$ cat src/rtl/mcp3202_sample_scheduler.sv
// Sample-rate sequencer for the MCP3202 SPI engine: round-robin CH0/CH1 conversions, tagged results, sticky status.
// Optional build macro SCHED_TIMEOUT_EN adds a conversion watchdog and the o_timeout port.
module mcp3202_sample_scheduler #(
  parameter int unsigned SAMPLE_DIV = 2500,
  parameter int unsigned TIMEOUT    = 4000
) (
  input  logic        clk,
  input  logic        rst,
  input  logic        i_enable,
  input  logic [1:0]  i_chan_mask,
  input  logic        i_diff,
  output logic        o_start,
  output logic        o_sgl,
  output logic        o_odd,
  input  logic        i_done,
  input  logic [11:0] i_data,
  output logic [11:0] o_data,
  output logic        o_chan,
  output logic        o_valid,
  input  logic        i_ready,
  output logic        o_tick_miss,
  output logic        o_overrun,
`ifdef SCHED_TIMEOUT_EN
  output logic        o_timeout,
`endif
  input  logic        i_clr_status
);

  typedef enum logic [1:0] {IDLE, WAIT_TICK, CONVERT} state_e;

  localparam logic [15:0] DIV_LAST = 16'(SAMPLE_DIV - 1);

  state_e      state_q, state_d;
  logic [15:0] cnt_q, cnt_d;
  logic        start_q, start_d;
  logic        chan_q, chan_d;
  logic        sgl_q, sgl_d;
  logic        last_q, last_d;
  logic [11:0] data_q, data_d;
  logic        ochan_q, ochan_d;
  logic        valid_q, valid_d;
  logic        miss_q, miss_d;
  logic        ovr_q, ovr_d;
  logic        tick;
  logic        pick_chan;
  logic        pick_ok;

`ifdef SCHED_TIMEOUT_EN
  localparam logic [31:0] TMO_LAST = 32'(TIMEOUT - 1);
  logic [31:0] tmo_q, tmo_d;
  logic        tmof_q, tmof_d;
`endif

  always_comb begin
    cnt_d = '0;
    if (i_enable) begin
      cnt_d = (cnt_q == DIV_LAST) ? '0 : cnt_q + 16'd1;
    end
  end

  assign tick    = (cnt_q == DIV_LAST);
  assign pick_ok = |i_chan_mask;

  // Prefer the channel not served last; fall back to whichever one is enabled.
  always_comb begin
    pick_chan = 1'b1;
    if (!last_q && i_chan_mask[1]) begin
      pick_chan = 1'b1;
    end else if (i_chan_mask[0]) begin
      pick_chan = 1'b0;
    end
  end

  always_comb begin
    state_d = state_q;
    start_d = 1'b0;
    chan_d  = chan_q;
    sgl_d   = sgl_q;
    last_d  = last_q;
    data_d  = data_q;
    ochan_d = ochan_q;
    valid_d = valid_q & ~i_ready;
    miss_d  = miss_q & ~i_clr_status;
    ovr_d   = ovr_q & ~i_clr_status;
`ifdef SCHED_TIMEOUT_EN
    tmo_d   = '0;
    tmof_d  = tmof_q & ~i_clr_status;
`endif
    case (state_q)
      IDLE: begin
        if (i_enable) begin
          state_d = WAIT_TICK;
        end
      end
      WAIT_TICK: begin
        if (!i_enable) begin
          state_d = IDLE;
        end else if (tick && pick_ok) begin
          chan_d  = pick_chan;
          sgl_d   = ~i_diff;
          start_d = 1'b1;
          state_d = CONVERT;
        end
      end
      CONVERT: begin
        if (tick && pick_ok) begin
          miss_d = 1'b1;
        end
`ifdef SCHED_TIMEOUT_EN
        tmo_d = tmo_q + 32'd1;
`endif
        if (i_done) begin
          data_d  = i_data;
          ochan_d = chan_q;
          valid_d = 1'b1;
          last_d  = chan_q;
          if (valid_q && !i_ready) begin
            ovr_d = 1'b1;
          end
          state_d = i_enable ? WAIT_TICK : IDLE;
        end
`ifdef SCHED_TIMEOUT_EN
        // Abandon a silent engine and move past the failed channel.
        else if (tmo_q == TMO_LAST) begin
          tmof_d  = 1'b1;
          last_d  = chan_q;
          state_d = i_enable ? WAIT_TICK : IDLE;
        end
`endif
      end
      default: state_d = IDLE;
    endcase
  end

  always_ff @(posedge clk or posedge rst) begin
    if (rst) begin
      state_q <= IDLE;
      cnt_q   <= '0;
      start_q <= 1'b0;
      chan_q  <= 1'b0;
      sgl_q   <= 1'b1;
      last_q  <= 1'b1;
      data_q  <= '0;
      ochan_q <= 1'b0;
      valid_q <= 1'b0;
      miss_q  <= 1'b0;
      ovr_q   <= 1'b0;
`ifdef SCHED_TIMEOUT_EN
      tmo_q   <= '0;
      tmof_q  <= 1'b0;
`endif
    end else begin
      state_q <= state_d;
      cnt_q   <= cnt_d;
      start_q <= start_d;
      chan_q  <= chan_d;
      sgl_q   <= sgl_d;
      last_q  <= last_d;
      data_q  <= data_d;
      ochan_q <= ochan_d;
      valid_q <= valid_d;
      miss_q  <= miss_d;
      ovr_q   <= ovr_d;
`ifdef SCHED_TIMEOUT_EN
      tmo_q   <= tmo_d;
      tmof_q  <= tmof_d;
`endif
    end
  end

  assign o_start     = start_q;
  assign o_sgl       = sgl_q;
  assign o_odd       = chan_q;
  assign o_data      = data_q;
  assign o_chan      = ochan_q;
  assign o_valid     = valid_q;
  assign o_tick_miss = miss_q;
  assign o_overrun   = ovr_q;
`ifdef SCHED_TIMEOUT_EN
  assign o_timeout   = tmof_q;
`endif

endmodule

$ cat config.mk
export PLATFORM = asap7
export DESIGN_NAME = mcp3202_sample_scheduler
export DESIGN_NICKNAME = d
export VERILOG_FILES = /design/src/rtl/mcp3202_sample_scheduler.sv
export SDC_FILE = /design/constraint.sdc
export NUM_CORES = 1
export LEC_CHECK = 0
export CORE_ASPECT_RATIO = 0.7
export CORE_MARGIN = 1
export CORE_UTILIZATION = 56
export CORNER = WC
export CTS_CLUSTER_DIAMETER = 20
export DETAILED_ROUTE_END_ITERATION = 16
export DONT_BUFFER_PORTS = 1
export MAX_ROUTING_LAYER = M5
export PLACE_DENSITY = 0.77
export SETUP_SLACK_MARGIN = 2.0
export SLEW_MARGIN = 40
export SYNTH_ARGS = -nofsm -noshare
export SYNTH_HDL_FRONTEND = slang
export SYNTH_SLANG_ARGS = --single-unit
export TNS_END_PERCENT = 30
$ cat constraint.sdc
# times in ps, capacitances in fF
create_clock -name clk -period 840 [get_ports clk]
set_clock_uncertainty 5 [all_clocks]
set_input_delay 84 -clock clk [delete_from_list [all_inputs] [get_ports clk]]
set_output_delay 84 -clock clk [all_outputs]
set_load 10 [all_outputs]
[Word-level counts from Yosys, hierarchy flattened]
Index checks and enable logic that the tools add are counted.
W data, S select, Z words.
Operators by class
  eq/ne operators: 6
  reductions and logical operators: 10
  $add $sub $neg: 1
  bitwise gates (word level): 6
  muxes and demuxes: 20
Operators with widths (number)
  $mux W16: 2
  $add A16 B1 Y16 const B: 1
  $eq A16 B12 Y1 const B: 1
  $mux W1: 13
  $mux W2: 4
  $pmux W2 S3: 1
  $reduce_and A3 Y1: 2
  $ne A2 B2 Y1 const B: 2
  $and A1 B1 Y1: 3
  $logic_and A1 B1 Y1: 3
  $ne A3 B3 Y1 const B: 1
  $not A1 Y1: 3
  $eq A2 B1 Y1 const B: 1
  $eq A2 B2 Y1 const B: 1
  $logic_not A1 Y1: 2
  $logic_not A2 Y1: 1
  $reduce_and A2 Y1: 1
  $reduce_or A2 Y1: 1
Storage, ports and cells
  logic and storage cells: 54
  register bits after elaboration: 38
  input bits: 21

[Depth between registers and ports, before layout]
Gate-level depths: netlist (run 1).
  depth in word-level cells: 5
  depth in mapped cells: 7
  mapped depth without buffers: 4

[Worst setup path after synthesis (run 1)]
OpenSTA, ideal clock, no wires.
  kind: flip-flop to flip-flop
  from: reg cnt_q[1]
  to: reg cnt_q[8]
  required time: 801.2 ps
  data arrival time: 387.8 ps
  period minus slack after synthesis: 426.6 ps
  buffers on the path: 1
  setup slack: 413.4 ps
  cell stages (with the launch flop): 6
  setup time: 33.8 ps
  cells stage by stage: DFFASRHQNx1 -> OR5x1 -> BUFx6f -> OR4x2 -> XOR2x2 -> AND2x2
Between the ends
  cells in the longest elaborated chain, start to end: 3
RTL lines
  from (decl): line 34  | logic [15:0] cnt_q, cnt_d;
  from (signal assigned): line 154  | cnt_q <= cnt_d;
  $add A16 B1 Y16 / $eq A16 B12 Y1 (equally long branches): line 57  | cnt_d = (cnt_q == DIV_LAST) ? '0 : cnt_q + 16'd1;
  $mux W16 *: line 57
  $mux W16 *: line 56  | if (i_enable) begin
  named net cnt_d[8]: line 34
Mark *: on every way through the listed nets, which the timed path passes. The rest lies on a longest branch.
A chain may end at the register's enable or synchronous reset.

[Worst setup path after layout (run 1)]
  from: reg cnt_q[0]
  to: reg cnt_q[15]
Same word-level chain as after synthesis.

==> results of run 1 <==
[synthesized netlist by cell type, types with 3 or more instances]
cell type    number
AND2x2            4
AND3x1           14
AND4x1            3
AND5x1            4
AOI21x1           4
BUFx2             6
DFFASRHQNx1      38
INVx1            27
NAND2x1          23
NOR2x1            3
OA211x2           3
OA21x2           13
OAI21x1           6
OR3x1             9
OR4x2             3
[power breakdown]
group / total [W] / switching (W) / internal, W
sequential: 0.0000329 / 0.00000165 / 0.0000312
combinational: 0.0000137 / 0.00000954 / 0.00000395
clock: 0.0000187 / 0.0000122 / 0.00000657
total: 0.0000654 / 0.0000234 / 0.0000417
[metrics by stage]
step | area, um2 | worst slack, ps | hold slack, ps | total power, W
after detailed placement | 29.7 | 387 | 72.1 | 0.0000461
after floorplan | 29.0 | 413 | 71.1 | 0.0000457
after global routing | 31.8 | 372 | 3.70 | 0.0000677
after global placement | 29.7 | 396 | 71.7 | 0.0000459
final | 31.8 | 378 | 10.8 | 0.0000654
after CTS | 30.5 | 381 | 2.42 | 0.0000649
[flip-flops by register name, summed over array words and instances, names as in the netlist]
register	flops
o_sgl	1
o_valid	1
o_tick_miss	1
o_odd	1
state_q	2
last_q	1
cnt_q	16
o_data	12
o_overrun	1
o_chan	1
o_start	1
[layout make-up]
class	count	area (um2)
Tap cell	42	1.22
Multi-Input combinational cell	107	11.0
Clock buffer	7	0.510
Tie cell	38	1.66
Inverter	27	1.20
Timing Repair Buffer	22	1.75
Fill cell	262	15.4
Sequential cell	38	14.4
[what timing repair did]
| item | CTS | global route |
|---|---|---|
| endpoints found under the hold margin | 31 | 14 |
| hold buffers | 5 | 13 |
| endpoints found under the setup margin | 0 | 0 |
[path summary, 6_finish.rpt]
check	start	endpoint	slack, ps	cells past startpoint
max	cnt_q[0]	cnt_q[15]	378	4
max reg2reg	cnt_q[0]	cnt_q[15]	378	4
min	i_clr_status	o_overrun	11	2
min in group asynchronous	rst	cnt_q[6]	24	2
min reg2reg	o_tick_miss	o_tick_miss	76	1
max in group asynchronous	rst	last_q	624	3
[cells by family (layout without fill, tap and decap cells)]
group	count (synthesis)	after routing	synth area share, %
AO/OA/AOI/OAI	30	30	12.5
XOR/XNOR	2	2	1.17
buffers and inverters	35	56	6.97
AND/OR/NAND/NOR	75	75	26.6
other	1	38	0.160
flip-flops	38	38	52.6
[per-layer routing]
metal,part of all wire (%),global-route usage (%),vias to the layer above
M4,12,3.58,27
M3,46,12.7,133
M1,-,-,682
M7,0,-,-
M2,37,16.6,1011
M6,0,-,0
M5,5.0,3.61,0
==> impl_metrics.py, run 1 <==
metrics = {
    "status": {
        "outcome": "complete, no violations",
    },
    "synth": {
        "syn_inst": 181,
        "ys_types": 28,
        "synth.area.top_cells": "DFFASRHQNx1, NAND2x1, OA21x2",
        "ys_seq_area_share_pct": 52.6,
        "synth_flop_cell": "DFFASRHQNx1",
        "synth.top_cell.area_share_pct": 52.6,
        "async_flop_share_pct": 100,
        "yosysWarnings": 1,
        "yosys.area.top_type": "DFFASRHQNx1",
        "syn_area_per_cell_um2": 0.151,
        "syn-cell-area_um2": 27.4,
        "ys_ff_latch": 38,
    },
    "drt": {
        "drt_wl_total_um": 477,
        "route.detailed.drc": 0,
        "via_count": 1853,
        "firstDrtPassIters": 4,
        "dr_wl_m3_um": 220,
        "antenna_left": 0,
        "route.m4.wl_um": 55,
        "wl_m2_um": 176,
        "drt_iter0_markers": 35,
        "wire_per_inst_um": 1.70,
        "via_per_inst": 6.59,
    },
    "sta": {
        "slew_viol_final": 0,
        "fmax_ghz": 2.16,
        "rsz0062_at_grt": "false",
        "setup_viol": 0,
        "slew_headroom_pct": 45.9,
        "fin_tns_setup_ps": 0,
        "hold_viol": 0,
        "fin_crit_sh_pct": 55.0,
        "period_needed_ps": 462,
        "worstMarginPinSlew_ps": 173,
    },
    "clock_tree": {
        "htreeDepth": 2,
        "cts_tree": "built",
        "cts-resized-gates": 0,
        "clk_pin_slew_ps": 48,
        "insertion_delay_ps": 76,
        "cts_buffers": 5,
        "cts_buffer_depth": 2,
        "cts_setup_buffers": 0,
        "clockRootBuffer": "BUFx2",
        "cts_num_sinks": 38,
    },
    "floorplan": {
        "ios": 40,
        "die_h_um": 7.85,
        "start_util_pct": 58.1,
        "dieArea_um2": 81.3,
        "coreArea_um2": 47.2,
        "rows": 21,
        "die_w_um": 10.4,
    },
    "place": {
        "dpl.hpwl_um": 345,
        "place.gp.congestion": 0.599,
        "dp.cells": 254,
        "numPortBuffers": 0,
    },
    "worst_setup_path": {
        "path_cells": "OR5x1, OR4x1, OR3x1, AOI211x1",
        "arrival_ps": 503,
        "crit_buf_inv": 0,
        "critPathLaunchType": "flop",
        "critical-path-max-stage-delay_ps": 136,
        "critPathRequiredTime_ps": 881,
        "crit_fanout": 9,
        "cpLargestDelayFamily": "simple AND/OR/NAND/NOR gates",
        "path_class": "flop to flop",
        "cpMaxStageDelayCell": "DFFASRHQNx1",
        "cp-end-kind": "flop",
    },
    "global_route": {
        "track_usage_pct": 9.56,
        "grt_max_degree": 30,
        "gr-total-overflow": 0,
        "grt_first_pass_wirelength_um": 765,
        "grt_pass1_vias": 1643,
    },
    "power": {
        "leakage_nw": 282,
        "vdd_drop_max_uv": 662,
        "p_per_area_nw_per_um2": 2060,
    },
    "cells_and_area": {
        "antenna_cells": 0,
        "syn_to_final_growth_pct": 16.0,
        "finish.net_count": 260,
        "drive_gt1_share_pct": 25.1,
        "layout_common_cells": "DFFASRHQNx1, TIEHIx1, BUFx2, INVx1, NAND2x1",
        "final_cells": 281,
        "utilization_pct": 67.4,
    },
    "worst_hold_path": {
        "hold_class": "input port to flop",
    },
    "job": {
        "cap_viol_max_count": 0,
    },
}
Note: power is estimated with default switching activity, not from simulation.
==> run 2: changes to the inputs <==
==> constraint.sdc (replaced) <==
# times in ps, capacitances in fF
create_clock -name clk -period 455 [get_ports clk]
set_clock_uncertainty 5 [all_clocks]
set_input_delay 45.5 -clock clk [delete_from_list [all_inputs] [get_ports clk]]
set_output_delay 45.5 -clock clk [all_outputs]
set_load 10 [all_outputs]
==> run 2 against run 1 <==
Count of clock-buffer cells in the layout unchanged; register-to-register slack got worse by 340 ps; non-clock buffer count increased by 31; die area unchanged; sequential share of layout area decreased by 3.3 points; worst setup slack got worse by 340 ps; cell area increased by 7.9%; first-iteration DRC count increased by 31%; maximum frequency increased by 9.9%; highest routed layer unchanged; via count increased by 8.4%; total power increased by 110%; largest power group unchanged.
==> impl_metrics.py, run 2 (same netlist as run 1, synthesis figures left out) <==
metrics = {
    "clock_tree": {
        "htreeDepth": 2,
        "cts_buffer_depth": 2,
        "cts_setup_buffers": 0,
        "cts_num_sinks": 38,
        "cts_buffers": 5,
        "insertion_delay_ps": 78,
        "clk_pin_slew_ps": 55,
        "clockRootBuffer": "BUFx2",
        "cts_tree": "built",
    },
    "drt": {
        "via_count": 2008,
        "drt_iter0_markers": 46,
        "wire_per_inst_um": 1.66,
        "dr_wl_m3_um": 239,
        "via_per_inst": 6.42,
        "firstDrtPassIters": 3,
        "route.m4.wl_um": 66,
        "drt_wl_total_um": 521,
        "antenna_left": 0,
        "wl_m2_um": 188,
        "route.detailed.drc": 0,
    },
    "cells_and_area": {
        "antenna_cells": 0,
        "layout_commonest_cell": "BUFx2",
        "final_cells": 313,
        "finish.net_count": 291,
        "layout_common_cells": "BUFx2, DFFASRHQNx1, TIEHIx1, INVx1, NAND2x1",
        "largest_reg_flops": 16,
        "drive_gt1_share_pct": 33.9,
        "top_register": "cnt_q",
        "syn_to_final_growth_pct": 25.2,
        "fillers": 229,
    },
    "worst_hold_path": {
        "whs_path_depth": 2,
        "hold_class": "input port to flop",
    },
    "worst_setup_path": {
        "cp-end-kind": "flop",
        "r2r_slack_ps": 34,
        "r2r-start": "cnt_q[4]",
        "path_cells": "OR5x1, OR4x1, OR3x1, AOI211x1",
        "arrival_ps": 462,
        "critical-path-max-stage-delay_ps": 121,
        "path_depth": 4,
        "crit_fanout": 6,
        "r2r-end": "cnt_q[15]",
        "crit_path_end": "cnt_q[15]",
        "r2r_cells": 4,
        "critPathLaunchType": "flop",
        "cpLargestDelayFamily": "simple AND/OR/NAND/NOR gates",
        "path_class": "flop to flop",
        "cpMaxStageDelayCell": "DFFASRHQNx1",
        "crit_buf_inv": 0,
        "critPathRequiredTime_ps": 497,
        "cp-startpoint": "cnt_q[4]",
    },
    "power": {
        "power.internal_w": 0.0000906,
        "comb_power_share_pct": 21.9,
        "leakage_nw": 323,
        "seq_power_share_pct": 43.6,
        "pwr-share-clk_pct": 34.5,
        "vdd_drop_max_uv": 1520,
        "p_sw_w": 0.0000468,
        "p_per_area_nw_per_um2": 4010,
        "swShare_pct": 34.0,
    },
    "floorplan": {
        "die_w_um": 10.4,
        "coreArea_um2": 47.2,
        "rows": 21,
        "ios": 40,
        "die_h_um": 7.85,
        "dieArea_um2": 81.3,
        "start_util_pct": 58.1,
    },
    "place": {
        "numPortBuffers": 0,
        "place.gp.congestion": 0.594,
        "dpl.hpwl_um": 373,
        "dp.cells": 263,
    },
    "sta": {
        "hold_viol": 0,
        "slew_viol_final": 0,
        "fin_tns_setup_ps": 0,
        "rsz0062_at_grt": "false",
        "setup_viol": 0,
        "fin_crit_sh_pct": 92.4,
        "worstMarginPinSlew_ps": 159,
        "slew_headroom_pct": 50.3,
        "fmax_ghz": 2.38,
        "period_needed_ps": 421,
    },
    "global_route": {
        "grt_max_degree": 25,
        "track_usage_pct": 11.0,
        "grt_first_pass_wirelength_um": 877,
        "gr-total-overflow": 0,
        "grt_pass1_vias": 1877,
    },
    "status": {
        "outcome": "complete, no violations",
    },
    "job": {
        "cap_viol_max_count": 0,
    },
}
[run 2: cell types whose count changed in the layout (fill, tap and decap cells not counted), sizes merged]
cell,change
BUF,+31
INV,+1
[run 2: routing by layer]
metal / part of all wire (%) / GRT usage [%] / vias up
M2: 36 / 19.2 / 1089
M1: - / - / 745
M4: 13 / 2.79 / 27
M6: 0 / - / 0
M5: 5.0 / 3.56 / 0
M7: 0 / - / -
M3: 46 / 15.9 / 147
[run 2: final cells by class]
class | instances | area [um2] | area share (%)
Tap cell | 42 | 1.22 | 3.57
Multi-Input combinational cell | 107 | 11.0 | 32.2
Clock buffer | 7 | 0.744 | 2.17
Sequential cell | 38 | 14.4 | 42.0
Inverter | 27 | 1.20 | 3.48
Timing Repair Buffer | 53 | 3.95 | 11.5
Clock inverter | 1 | 0.0875 | 0.255
Tie cell | 38 | 1.66 | 4.84
[run 2: power groups by stage]
stage / Sequential (W) / Clock, W / Combinational [W]
2_1_floorplan: 0.0000619 / 0 / 0.0000221
3_5_place_dp: 0.0000618 / 0 / 0.0000237
6_report: 0.0000600 / 0.0000476 / 0.0000301
5_1_grt: 0.0000603 / 0.0000501 / 0.0000312
3_3_place_gp: 0.0000617 / 0 / 0.0000235
4_1_cts: 0.0000600 / 0.0000482 / 0.0000297
[run 2: worst reg2reg max path, stage by stage, from the launching register on]
cell and delay [ps]:
DFFASRHQNx1 121, OR5x1 96, OR4x1 85, OR3x1 58, AOI211x1 24
[run 2: worst min-delay path by stage]
stage	startpoint	to
after floorplan	i_clr_status	o_overrun
after global placement	i_clr_status	o_overrun
final	i_enable	cnt_q[5]
after detailed placement	i_ready	o_valid
after CTS	i_enable	cnt_q[4]
after global routing	i_enable	cnt_q[5]
[run 2: repair_timing]
action	in CTS	in global routing
hold buffers	41	1
endpoints found under the setup margin	0	0
gates resized for setup	0	0
hold endpoints to repair	54	2
[run 2: stage by stage]
| step | cell area [um2] | hold slack (ps) | worst slack (ps) | utilization, % | power [W] |
|---|---|---|---|---|---|
| 2_1_floorplan | 29.0 | 32.6 | 28.4 | - | 0.0000841 |
| 6_report | 34.3 | 3.52 | 34.5 | 72.8 | 0.000138 |
| 3_5_place_dp | 30.4 | 33.6 | 48.2 | 64.5 | 0.0000855 |
| 4_1_cts | 34.2 | 1.44 | 39.6 | 72.6 | 0.000138 |
| 5_1_grt | 34.3 | 0.533 | 24.9 | 72.8 | 0.000142 |
| 3_3_place_gp | 30.4 | 33.2 | 59.6 | 64.5 | 0.0000852 |
==> run 3: changes to the inputs <==
--- a/config.mk
+++ b/config.mk
@@ -5,13 +5,14 @@
 export SDC_FILE = /design/constraint.sdc
 export NUM_CORES = 1
 export LEC_CHECK = 0
-export CORE_ASPECT_RATIO = 0.7
+export CORE_ASPECT_RATIO = 0.9
 export CORE_MARGIN = 1
 export CORE_UTILIZATION = 56
 export CORNER = WC
 export CTS_CLUSTER_DIAMETER = 20
 export DETAILED_ROUTE_END_ITERATION = 16
 export DONT_BUFFER_PORTS = 1
+export HOLD_SLACK_MARGIN = 3.0
 export MAX_ROUTING_LAYER = M5
 export PLACE_DENSITY = 0.77
 export SETUP_SLACK_MARGIN = 2.0
==> run 3 against run 2 <==
Maximum frequency shrank 1.2%; register-to-register slack worse by 5 ps; non-clock buffer count up 5; sequential power hardly changed; routed wire length increased by 0.58%; largest cell class unchanged; largest power group unchanged; cell area increased by 0.94%.
==> impl_metrics.py, run 3 (same netlist as run 1, synthesis figures left out) <==
metrics = {
    "power": {
        "p_per_area_nw_per_um2": 3820,
        "vdd_drop_max_uv": 1150,
        "leakage_nw": 325,
    },
    "clock_tree": {
        "clockRootBuffer": "BUFx2",
        "cts_setup_buffers": 0,
        "cts_buffers": 5,
        "cts_buffer_depth": 2,
        "cts_num_sinks": 38,
        "cts_tree": "built",
        "insertion_delay_ps": 80,
        "clk_pin_slew_ps": 55,
        "htreeDepth": 2,
    },
    "sta": {
        "slew_viol_final": 0,
        "period_needed_ps": 426,
        "slew_headroom_pct": 49.7,
        "hold_viol": 0,
        "rsz0062_at_grt": "false",
        "setup_viol": 0,
        "fmax_ghz": 2.35,
        "fin_tns_setup_ps": 0,
        "whs_ps": 9.54,
        "fin_crit_sh_pct": 93.6,
        "worstMarginPinSlew_ps": 161,
    },
    "worst_setup_path": {
        "path_class": "flop to flop",
        "cpMaxStageDelayCell": "OR5x1",
        "critical-path-max-stage-delay_ps": 119,
        "crit_fanout": 9,
        "critPathRequiredTime_ps": 500,
        "crit_buf_inv": 0,
        "cpLargestDelayFamily": "simple AND/OR/NAND/NOR gates",
        "cp-end-kind": "flop",
        "critPathLaunchType": "flop",
        "path_cells": "OR5x1, OR4x1, OR3x1, AOI211x1",
        "arrival_ps": 470,
    },
    "cells_and_area": {
        "finish.net_count": 296,
        "syn_to_final_growth_pct": 26.4,
        "layout_common_cells": "BUFx2, DFFASRHQNx1, TIEHIx1, INVx1, NAND2x1",
        "utilization_pct": 72.8,
        "top_register": "cnt_q",
        "final_cells": 324,
        "stdcell_area_um2": 34.6,
        "layout_commonest_cell": "BUFx2",
        "fillers": 235,
        "drive_gt1_share_pct": 35.1,
        "largest_reg_flops": 16,
        "antenna_cells": 0,
    },
    "drt": {
        "wire_per_inst_um": 1.62,
        "route.detailed.drc": 0,
        "wl_m2_um": 174,
        "route.m4.wl_um": 53,
        "firstDrtPassIters": 3,
        "drt_wl_total_um": 524,
        "dr_wl_m3_um": 269,
        "antenna_left": 0,
        "via_per_inst": 6.17,
        "via_count": 1999,
        "drt_iter0_markers": 48,
    },
    "job": {
        "cap_viol_max_count": 0,
    },
    "global_route": {
        "grt_pass1_vias": 1917,
        "grt_max_degree": 30,
        "gr-total-overflow": 0,
        "track_usage_pct": 11.0,
        "grt_first_pass_wirelength_um": 868,
    },
    "floorplan": {
        "ios": 40,
        "die_w_um": 9.37,
        "dieArea_um2": 80.9,
        "coreArea_um2": 47.6,
        "start_util_pct": 57.6,
        "die_h_um": 8.64,
        "rows": 24,
    },
    "status": {
        "outcome": "complete, no violations",
    },
    "place": {
        "dpl.hpwl_um": 363,
        "dp.cells": 269,
        "numPortBuffers": 0,
        "place.gp.congestion": 0.635,
        "placed_area_um2": 30.5,
    },
    "worst_hold_path": {
        "hold_class": "input port to flop",
    },
}
-- run 3: cell types whose count changed in the layout (fill, tap and decap cells not counted), sizes merged --
cell  before  now
INV       28   29
BUF       60   64
-- run 3: layer usage --
metal / part of all wire (%) / GRT usage (%) / vias up
M5: 5.2 / 3.83 / 0
M7: 0 / - / -
M4: 10 / 2.89 / 27
M3: 51 / 16.9 / 132
M2: 33 / 17.6 / 1085
M1: - / - / 755
M6: 0 / - / 0
-- run 3: layout make-up --
cell class	instances	area, um2	share of cell area [%]
timing repair buffer	58	4.24	12.3
sequential	38	14.4	41.6
clock buffer	6	0.539	1.56
inverter	27	1.20	3.45
multi-input combinational	107	11.0	31.9
tie	38	1.66	4.80
clock inverter	2	0.146	0.421
tap	48	1.40	4.04
-- run 3: path summary, 6_finish.rpt --
kind / from / end / slack, ps / cells past startpoint
max: cnt_q[3] / cnt_q[15] / 29 / 4
min: i_chan_mask[1] / o_start / 10 / 2
max reg2reg: cnt_q[3] / cnt_q[15] / 29 / 4
min reg2reg: o_sgl / o_sgl / 77 / 1
max in group asynchronous: rst / o_data[11] / 291 / 6
min in group asynchronous: rst / o_sgl / 30 / 5
-- run 3: worst reg2reg max path: cells and delay by family, from the launching register on --
kind / cells / stage delay, ps
flops: 1 / 103
compound gates: 1 / 24
simple gates: 3 / 264
-- run 3: per-stage QoR --
step,total power [W],setup slack [ps]
finish,0.000132,29.3
global route,0.000136,15.9
CTS,0.000131,31.9
detailed placement,0.0000854,40.7
global placement,0.0000851,46.9
floorplan,0.0000841,28.4
-- run 3: what timing repair did --
| item | 4_1_cts | 5_1_grt |
|---|---|---|
| resized for setup | 0 | 0 |
| hold buffers | 45 | 2 |
| hold endpoints to repair | 60 | 3 |
-- run 3: where the power goes --
group	leakage, nW	switching, W	internal (W)
clock	10.1	0.0000257	0.0000161
sequential	85.8	0.00000235	0.0000576
combinational	229	0.0000197	0.0000104
